==> config.mk <==
export PLATFORM = asap7
export DESIGN_NAME = riscv_dtm_dmi_ctrl
export DESIGN_NICKNAME = d
export VERILOG_FILES = /design/src/rtl/riscv_dm_pkg.sv /design/src/rtl/riscv_dtm_shift_reg.sv /design/src/rtl/riscv_dtm_dmi_ctrl.sv
export SDC_FILE = /design/constraint.sdc
export NUM_CORES = 1
export LEC_CHECK = 0
export ABC_AREA = 1
export CORE_ASPECT_RATIO = 0.7
export CORE_MARGIN = 2.5
export CORE_UTILIZATION = 30
export CORNER = BC
export CTS_CLUSTER_SIZE = 24
export DETAILED_ROUTE_END_ITERATION = 7
export DONT_BUFFER_PORTS = 1
export SETUP_SLACK_MARGIN = 5.0
export SYNTH_ARGS = -nofsm -noshare
export SYNTH_HDL_FRONTEND = slang
export SYNTH_SLANG_ARGS = --single-unit
==> constraint.sdc <==
# times in ps, capacitances in fF
create_clock -name tck_i -period 337 [get_ports tck_i]
set_clock_uncertainty 15 [all_clocks]
set_input_delay 50.55 -clock tck_i [delete_from_list [all_inputs] [get_ports tck_i]]
set_output_delay 50.55 -clock tck_i [all_outputs]
set_load 2 [all_outputs]
==> src/rtl/riscv_dm_pkg.sv <==
// Shared RISC-V debug transport constants and the dtmcs register layout.
// No logic; types and constants only.
// Imported by the DTM data-register controller and its helpers.
package riscv_dm_pkg;

  // DMI request opcodes as shifted into the dmi register
  localparam logic [1:0] DMI_OP_NOP   = 2'd0;
  localparam logic [1:0] DMI_OP_READ  = 2'd1;
  localparam logic [1:0] DMI_OP_WRITE = 2'd2;

  // DMI response / sticky status codes
  localparam logic [1:0] RD_OP_SUCCESS = 2'd0;
  localparam logic [1:0] RD_OP_FAILED  = 2'd2;
  localparam logic [1:0] RD_OP_BUSY    = 2'd3;

  // Debug spec 0.13 transport
  localparam logic [3:0] DTM_VERSION = 4'd1;

  typedef struct packed {
    logic [13:0] rsvd_hi;       // [31:18]
    logic        dtmhardreset;  // [17]
    logic        dmireset;      // [16]
    logic        rsvd_lo;       // [15]
    logic [2:0]  idle;          // [14:12]
    logic [1:0]  dmistat;       // [11:10]
    logic [5:0]  abits;         // [9:4]
    logic [3:0]  version;       // [3:0]
  } dtmcs_t;

endpackage

==> src/rtl/riscv_dtm_shift_reg.sv <==
// JTAG data-register shifter: parallel capture, LSB-first serial shift.
// Capture and shift take effect at the edge where their strobe is sampled.
// Capture has priority over shift; tdo is always the current LSB.
module riscv_dtm_shift_reg #(
  parameter int unsigned WIDTH = 32
) (
  input  logic             clk,
  input  logic             rst,
  input  logic             capture_en,
  input  logic             shift_en,
  input  logic             tdi,
  input  logic [WIDTH-1:0] cap_data,
  output logic [WIDTH-1:0] q,
  output logic             tdo
);

  // Load the parallel value on capture, otherwise shift toward the LSB
  always_ff @(posedge clk) begin
    if (rst) begin
      q <= '0;
    end else if (capture_en) begin
      q <= cap_data;
    end else if (shift_en) begin
      q <= {tdi, q[WIDTH-1:1]};
    end
  end

  assign tdo = q[0];

endmodule

==> src/rtl/riscv_dtm_dmi_ctrl.sv <==
// DTM dtmcs/dmi data registers plus the DMI request/response handshake.
// Update to req_valid: 1 cycle; update to IDLE: 3 cycles minimum.
// Holds the request until req_ready; aborts a WAIT after TIMEOUT_CYCLES.
module riscv_dtm_dmi_ctrl #(
  parameter int unsigned ADDR_WIDTH     = 7,
  parameter int unsigned DATA_WIDTH     = 32,
  parameter int unsigned IDLE_CYCLES    = 1,
  parameter int unsigned TIMEOUT_CYCLES = 1023
) (
  input  logic                  tck_i,
  input  logic                  trst_i,
  input  logic                  dtmcs_select_i,
  input  logic                  dmi_select_i,
  input  logic                  capture_dr_i,
  input  logic                  shift_dr_i,
  input  logic                  update_dr_i,
  input  logic                  tdi_i,
  output logic                  dtmcs_tdo_o,
  output logic                  dmi_tdo_o,
  output logic                  req_valid_o,
  input  logic                  req_ready_i,
  output logic [ADDR_WIDTH-1:0] req_addr_o,
  output logic [DATA_WIDTH-1:0] req_data_o,
  output logic [1:0]            req_op_o,
  input  logic                  resp_valid_i,
  output logic                  resp_ready_o,
  input  logic [DATA_WIDTH-1:0] resp_data_i,
  input  logic [1:0]            resp_op_i,
  output logic                  timeout_o
);
  import riscv_dm_pkg::*;

  localparam int unsigned DMI_W   = ADDR_WIDTH + DATA_WIDTH + 2;
  localparam int unsigned CNT_W   = (TIMEOUT_CYCLES > 0) ? $clog2(TIMEOUT_CYCLES + 1) : 1;
  // Abort on the cycle whose edge would bring the counter to TIMEOUT_CYCLES
  localparam int unsigned TO_LAST = (TIMEOUT_CYCLES > 0) ? TIMEOUT_CYCLES - 1 : 0;

  localparam logic [1:0] ST_IDLE = 2'd0;
  localparam logic [1:0] ST_REQ  = 2'd1;
  localparam logic [1:0] ST_WAIT = 2'd2;

  typedef struct packed {
    logic [ADDR_WIDTH-1:0] addr;
    logic [DATA_WIDTH-1:0] data;
    logic [1:0]            op;
  } dmi_t;

  logic [1:0]            state;
  logic [1:0]            dmistat;
  logic [DATA_WIDTH-1:0] data_out;
  logic [ADDR_WIDTH-1:0] last_addr;
  logic                  drop_pending;
  logic [CNT_W-1:0]      cnt;

  dmi_t   dmi_q;
  dmi_t   dmi_cap;
  dtmcs_t dtmcs_q;
  dtmcs_t dtmcs_cap;

  logic dmi_capture;
  logic dmi_update;
  logic dtmcs_update;
  logic dmi_reset;
  logic hard_reset;
  logic wait_resp;
  logic timeout_hit;
  logic update_ok;
  logic unused_dtmcs;

  assign dmi_capture  = dmi_select_i & capture_dr_i;
  assign dmi_update   = dmi_select_i & update_dr_i;
  assign dtmcs_update = dtmcs_select_i & update_dr_i;
  assign dmi_reset    = dtmcs_update & dtmcs_q.dmireset;
  assign hard_reset   = dtmcs_update & dtmcs_q.dtmhardreset;
  assign wait_resp    = (state == ST_WAIT) & resp_valid_i;
  // A response arriving on the deadline cycle wins over the abort
  assign timeout_hit  = (TIMEOUT_CYCLES != 32'd0) && (state == ST_WAIT) &&
                        !resp_valid_i && (cnt == CNT_W'(TO_LAST));
  assign update_ok    = dmi_update && (state == ST_IDLE) && (dmistat == RD_OP_SUCCESS) &&
                        ((dmi_q.op == DMI_OP_READ) || (dmi_q.op == DMI_OP_WRITE));

  assign req_valid_o  = (state == ST_REQ);
  assign resp_ready_o = (state != ST_REQ);
  assign timeout_o    = timeout_hit & ~hard_reset;

  // Only the reset-request bits of dtmcs are writable
  assign unused_dtmcs = ^{dtmcs_q.rsvd_hi, dtmcs_q.rsvd_lo, dtmcs_q.idle,
                          dtmcs_q.dmistat, dtmcs_q.abits, dtmcs_q.version};

  // dtmcs capture value: static capabilities plus live sticky status
  always_comb begin
    dtmcs_cap         = '0;
    dtmcs_cap.version = DTM_VERSION;
    dtmcs_cap.abits   = 6'(ADDR_WIDTH);
    dtmcs_cap.dmistat = dmistat;
    dtmcs_cap.idle    = 3'(IDLE_CYCLES);
  end

  // dmi capture value: results when idle, otherwise report busy in place
  always_comb begin
    dmi_cap = dmi_q;
    if (state == ST_IDLE) begin
      dmi_cap.addr = last_addr;
      dmi_cap.data = data_out;
      dmi_cap.op   = dmistat;
    end else begin
      dmi_cap.op   = RD_OP_BUSY;
    end
  end

  riscv_dtm_shift_reg #(.WIDTH(32)) u_dtmcs_sr (
    .clk        (tck_i),
    .rst        (trst_i),
    .capture_en (dtmcs_select_i & capture_dr_i),
    .shift_en   (dtmcs_select_i & shift_dr_i),
    .tdi        (tdi_i),
    .cap_data   (dtmcs_cap),
    .q          (dtmcs_q),
    .tdo        (dtmcs_tdo_o)
  );

  riscv_dtm_shift_reg #(.WIDTH(DMI_W)) u_dmi_sr (
    .clk        (tck_i),
    .rst        (trst_i),
    .capture_en (dmi_capture),
    .shift_en   (dmi_select_i & shift_dr_i),
    .tdi        (tdi_i),
    .cap_data   (dmi_cap),
    .q          (dmi_q),
    .tdo        (dmi_tdo_o)
  );

  // Sticky status: busy on collisions, resets override everything
  always_ff @(posedge tck_i) begin
    if (trst_i) begin
      dmistat <= RD_OP_SUCCESS;
    end else if (dmi_reset || hard_reset) begin
      dmistat <= RD_OP_SUCCESS;
    end else if ((dmi_capture || dmi_update) && (state != ST_IDLE)) begin
      dmistat <= RD_OP_BUSY;
    end else if (dmistat == RD_OP_SUCCESS) begin
      if (wait_resp) begin
        dmistat <= (resp_op_i == 2'd1) ? RD_OP_FAILED : resp_op_i;
      end else if (timeout_hit) begin
        dmistat <= RD_OP_FAILED;
      end
    end
  end

  // Handshake FSM, request latches, result data and late-response drain
  always_ff @(posedge tck_i) begin
    if (trst_i) begin
      state        <= ST_IDLE;
      req_addr_o   <= '0;
      req_data_o   <= '0;
      req_op_o     <= DMI_OP_NOP;
      last_addr    <= '0;
      data_out     <= '0;
      drop_pending <= 1'b0;
      cnt          <= '0;
    end else begin
      case (state)
        ST_IDLE: begin
          if (update_ok) begin
            state      <= ST_REQ;
            req_addr_o <= dmi_q.addr;
            req_data_o <= dmi_q.data;
            req_op_o   <= dmi_q.op;
            last_addr  <= dmi_q.addr;
          end
          if (drop_pending && resp_valid_i) begin
            drop_pending <= 1'b0;
          end
        end
        ST_REQ: begin
          if (req_ready_i) begin
            state <= ST_WAIT;
            cnt   <= '0;
          end
        end
        ST_WAIT: begin
          if (cnt != CNT_W'(TIMEOUT_CYCLES)) begin
            cnt <= cnt + 1'b1;
          end
          if (resp_valid_i) begin
            state    <= ST_IDLE;
            data_out <= resp_data_i;
          end else if (timeout_hit) begin
            state        <= ST_IDLE;
            drop_pending <= 1'b1;
          end
        end
        default: state <= ST_IDLE;
      endcase

      // A response already in flight (or consumed this cycle) must not leak
      // into the next transaction's result
      if (hard_reset) begin
        state    <= ST_IDLE;
        data_out <= '0;
        if (((state == ST_WAIT) && !resp_valid_i) || ((state == ST_REQ) && req_ready_i)) begin
          drop_pending <= 1'b1;
        end
      end
    end
  end

endmodule

==> results of run 1 <==
## layer usage
metal  track usage, %  part of all wire [%]  routed length [um]  vias up
M1                  -                     -                   -     2802
M2               12.0                    46                1060     3701
M3               8.16                    41                 941      296
M4               2.36                   8.5                 195       79
M5               1.70                   4.1                  95        0
M6                  0                     0                   0        0
M7                  0                     0                   0        -
## timing repair
item,in CTS,in global routing
endpoints found under the hold margin,53,2
resized for setup,0,0
endpoints found under the setup margin,0,0
hold buffers,72,2
## path summary, 6_finish.rpt
kind / end / from / slack [ps] / depth (start not counted)
min reg2reg: req_data_o[5]$_SDFFE_PP0P_ / u_dmi_sr.q[7]$_SDFFE_PP0P_ / 18 / 1
min: u_dmi_sr.q[26]$_SDFFE_PP0P_ / trst_i / 1 / 2
max reg2reg: req_data_o[20]$_SDFFE_PP0P_ / state[0]$_SDFFE_PP0P_ / 99 / 7
max: timeout_o / state[0]$_SDFFE_PP0P_ / 54 / 5
## kinds of logic (layout without fill, tap and decap cells)
kind of cell           Yosys count  after routing  synth area share [%]
AND/OR/NAND/NOR                112            112                  10.3
XOR/XNOR                         3              3                 0.455
flip-flops                     160            160                  44.1
AO/OA/AOI/OAI                  363            363                  35.2
buffers and inverters          191            256                  9.88
## power by group
part	switching (mW)	internal, mW	leakage (nW)
clock network	0.371	0.532	7.07
logic	0.112	0.0986	39.3
registers	0.0280	0.773	26.2
total	0.512	1.40	72.5
## worst max-delay path: stages, from the launching register on
cell and delay, ps:
DFFHQNx1 45, INVx1 14, NOR2x1 32, NAND2x1 24, NOR3x1 19, OA21x2 19
## cells in the final DEF (no fill, tap or decap), types with 3 or more instances in the layout
cell,synthesis,final
INVx3,0,3
CKINVDCx6p67,0,3
INVx1,135,134
NOR2x1,16,16
NAND2x1,60,60
BUFx2,39,74
BUFx6f,5,3
OAI21x1,6,6
NAND2x2,4,4
BUFx3,5,7
NOR2x2,6,6
AND3x1,4,4
INVx5,0,3
OR4x1,3,3
NOR3x1,4,4
OA211x2,5,5
AOI21x1,96,96
OA21x2,154,154
AND2x2,10,10
BUFx16f,0,16
AO21x1,100,100
INVx2,5,6
DFFHQNx1,160,160
## flip-flops by register name, summed over array words and instances (netlist names)
name          flops
u_dmi_sr.q       41
data_out         32
req_data_o       32
u_dtmcs_sr.q     32
cnt              10
last_addr         7
dmistat           2
req_op_o          2
state             2
## final cells by class
type	count	share of cell area, %
Clock buffer	19	4.91
Clock inverter	13	1.91
Timing Repair Buffer	84	5.40
Sequential cell	160	39.1
Inverter	140	5.20
Multi-Input combinational cell	478	40.7
Tap cell	114	2.78
## through the flow
step	hold WS [ps]	std cells	utilization [%]	power (mW)
global placement	23.2	902	30.8	1.01
global route	0.288	1008	34.7	1.96
finish	1.24	1008	34.7	1.91
floorplan	21.3	829	-	1.00
detailed placement	23.1	902	30.8	1.01
CTS	0.0425	1006	34.7	1.93
==> metrics.md, run 1 <==
| Metric | Value |
|---|---|
| H-tree Lvls | `4` |
| Setup tns final | `0 ps` |
| Pleak | `slightly above 70 nW` |
| Mean Syn Cell Area | `0.127 um2` |
| Core ar. | `344 um2` |
| Initial Util | `between 30% and 40%` |
| Worst-Skew Late Latency | `62 ps` |
| Ant diodes | `0` |
| Synthesized flop and latch total | `160` |
| Row count | `57` |
| Fin crit share | `between 80 and 90%` |
| Placer Congestion | `0.506` |
| Hold WC Path Type | `input pin to flop` |
| Die W | `27.4 um` |
| Gr ovfl total | `0` |
| Fmax | `approximately 3500 MHz` |
| 1st-pass router iterations | `4` |
| Reg area | `46.7 um2` |
| Area grow syn2layout | `12.9%` |
| Critical path endpoint category | `output pin` |
| Status | `finished clean` |
| GRT Util Overall | `4.90%` |
| Ys flop type | `DFFHQNx1` |
| Final setup vio count | `0` |
| DR vias | `6878` |
| Nets | `925` |
| Hold Vio Cnt, Final | `0` |
| Top post-synthesis cells by count | `DFFHQNx1, OA21x2, INVx1` |
| Postcts setup bufs | `0` |
| Critical path class | `flop to output pin` |
| Vias in the first global route | `6300` |
| Fill cell total of the finished layout | `1584` |
| Placement Cell Area | `roughly 110 um2` |
| Clock Path Buffers | `2` |
| Max-slew violations | `0` |
| Min Tclk post-route | `283 ps` |
| Syn Inst Count | `approximately 830` |
| Pre-CTS setup slack | `107 ps` |
| Largest net degree at the start of global routing | `between 80 and 90` |
| Residual DRC count | `0` |
| Most frequent cell after synthesis | `DFFHQNx1` |
| Ports | `90` |
| Worst Tran Pin Value | `roughly 140 ps` |
| Synth unique cells | `27` |
| Startpoint Class | `flop` |
| Unrepaired setup endpoints after global routing | `no` |
| Die Y | `20.7 um` |
| CTS Root Cell | `BUFx8` |
| Req. time, crit path | `about 270 ps` |
| Clock slew at reported path FFs | `13 ps` |
| Avg Vias per Cell | `6.82` |
| Peak VDD IR | `5.49 mV` |
| Share of cells above drive strength 1 | `34.1%` |
| Iter 0 DRT Violations | `122` |
| Ys Warns | `1` |
| HPWL after DPL | `1510 um` |
| Async set or reset register ratio after synthesis | `0%` |
| Post-Syn Nets | `873` |
| Clock sinks | `160` |
| Slew margin rel. | `57.2%` |
| Post-route ant nets | `0` |
| Power Dens Cells | `16000 nW/um2` |
| Sequential area share after synthesis | `44.1%` |
| Worst Path Arrival | `217 ps` |
| Detailed-route wire length | `2290 um` |
| Design area | `119 um2` |
| Max-cap violation count | `0` |
| First-pass GRT wire length | `3510 um` |
| Cell Area, Synth | `about 110 um2` |
| Area taken by multi-input logic gates | `48.6 um2` |
| CTS tree | `done` |
| WL/cell | `2.27 um` |
| Num CTS Buffers | `17` |
| Top post-synthesis cells by area | `DFFHQNx1, OA21x2, AOI21x1` |
| Die ar. | `568 um2` |
| Port Buf Inserts | `0` |
| Synth area leader | `DFFHQNx1` |
| Share of the synthesized area in the top cell type | `44.1%` |
| Fin worst setup slack | `54.3 ps` |
| Worst-path maximum fanout | `8` |
Note: power is estimated with default switching activity, not from simulation.
==> run 2, diff against run 1 <==
- clock period: 337 -> 260 ps (I/O delays scaled with it)
==> metrics.md, run 2 (same netlist as run 1, synthesis figures left out) <==
| Metric | Value |
|---|---|
| Setup tns final | `0 ps` |
| Power Dens Cells | `20500 nW/um2` |
| Slew margin rel. | `50.1%` |
| Hold Vio Cnt, Final | `0` |
| Final setup vio count | `0` |
| Clock slew at reported path FFs | `13 ps` |
| Worst Tran Pin Value | `160 ps` |
| Worst Path Arrival | `around 190 ps` |
| Status | `finished clean` |
| First-pass GRT wire length | `3540 um` |
| Gr ovfl total | `0` |
| Placed insts | `906` |
| Commonest non-fill, non-tap cell in the layout | `DFFHQNx1` |
| DR vias | `slightly above 7000` |
| H-tree Lvls | `4` |
| HPWL after DPL | `1550 um` |
| Number of flip-flops under the largest register name | `41` |
| Switching Power | `670 uW` |
| Sw Ratio | `a little over a quarter` |
| Critical path endpoint category | `output pin` |
| Port Buf Inserts | `0` |
| Die W | `27.4 um` |
| Placer Congestion | `just over 0.5` |
| Req. time, crit path | `206 ps` |
| Worst-path maximum fanout | `5` |
| Commonest cells after routing, fill and taps aside | `DFFHQNx1, OA21x2, INVx1` |
| Num CTS Buffers | `17` |
| Final hold slack | `roughly 3 ps` |
| Clock sinks | `160` |
| Reg with most FFs | `u_dmi_sr.q` |
| Residual DRC count | `0` |
| Fin worst setup slack | `around 15 ps` |
| Startpoint Class | `flop` |
| Fin crit share | `94.4%` |
| Nets | `983` |
| Pre-CTS setup slack | `46.3 ps` |
| CTS tree | `done` |
| Pint | `1.87 mW` |
| Share of cells above drive strength 1 | `roughly two fifths` |
| Initial Util | `30.7%` |
| 1st-pass router iterations | `4` |
| Largest net degree at the start of global routing | `85` |
| Worst-Skew Late Latency | `around 64 ps` |
| Hold WC Path Type | `input pin to flop` |
| Pleak | `approximately 77 nW` |
| Clock share of power | `47.4%` |
| Core ar. | `344 um2` |
| Fmax | `4080 MHz` |
| Unrepaired setup endpoints after global routing | `no` |
| Die Y | `20.7 um` |
| Finished Layout Cells | `1066` |
| Part of the power in combinational logic | `11.7%` |
| Die ar. | `568 um2` |
| Sequential share of power | `40.8%` |
| Iter 0 DRT Violations | `155` |
| Area grow syn2layout | `17.4%` |
| Critical path class | `flop to output pin` |
| Vias in the first global route | `6534` |
| Row count | `57` |
| GRT Util Overall | `4.93%` |
| CTS Root Cell | `BUFx8` |
| Max-cap violation count | `0` |
| Max-slew violations | `0` |
| Post-route ant nets | `0` |
| Final Util | `36.1%` |
| Detailed-route wire length | `2320 um` |
| Min Tclk post-route | `roughly 250 ps` |
| Ant diodes | `0` |
| Peak VDD IR | `4.82 mV` |
| Clock Path Buffers | `2` |
| Ports | `90` |
| WL/cell | `approximately 2.2 um` |
| Avg Vias per Cell | `around 6.7` |
## run 2: cell count changes in the layout (fill, tap and decap cells not counted), sizes merged
cell	delta
BUF	+59
CKINVDC	-1
## run 2: area by class of cell
class                      count  area, um2
timing repair buffer         142       11.0
tap                          114       3.32
multi-input combinational    478       48.7
fill                        1582        220
clock inverter                12       2.00
clock buffer                  20       6.21
inverter                     140       6.21
sequential                   160       46.7
## run 2: worst max-delay path, stage by stage, from the launching register on
cell and delay (ps):
DFFHQNx1 52, NOR2x2 20, NAND3x1 22, NOR3x1 16, OA21x2 19
## run 2: power by group through the flow
stage / combinational (mW) / clock (mW) / sequential [mW]
6_report: 0.299 / 1.21 / 1.04
2_1_floorplan: 0.240 / 0 / 1.06
3_5_place_dp: 0.248 / 0 / 1.06
3_3_place_gp: 0.247 / 0 / 1.07
5_1_grt: 0.315 / 1.26 / 1.04
4_1_cts: 0.299 / 1.22 / 1.04
## run 2: final timing paths
path / slack [ps] / cells after the start / to / from
setup reg to reg: 30 / 7 / data_out[17]$_SDFFE_PP0P_ / state[1]$_SDFFE_PP0P_
hold reg to reg: 19 / 1 / req_data_o[18]$_SDFFE_PP0P_ / u_dmi_sr.q[20]$_SDFFE_PP0P_
setup / recovery: 15 / 4 / timeout_o / cnt[2]$_SDFFE_PP0P_
hold / removal: 3 / 3 / u_dtmcs_sr.q[10]$_SDFFE_PP0P_ / dtmcs_select_i
## run 2: what timing repair did
action | in CTS | in global routing
endpoints found under the setup margin | 1 | 0
setup buffers | 2 | 0
endpoints found under the hold margin | 123 | 7
hold buffers | 119 | 7
## run 2: routing by layer
metal	routed length, um	track usage, %	share of wire, %
M5	103	1.75	4.4
M4	194	2.34	8.4
M6	0	0	0
M3	950	8.20	41
M7	0	0	0
M2	1070	12.0	46
## run 2: stage by stage
stage	total power, mW	instance area (um2)
after floorplan	1.30	106
after global placement	1.31	106
after detailed placement	1.31	106
after CTS	2.56	124
after global routing	2.61	124
final	2.54	124
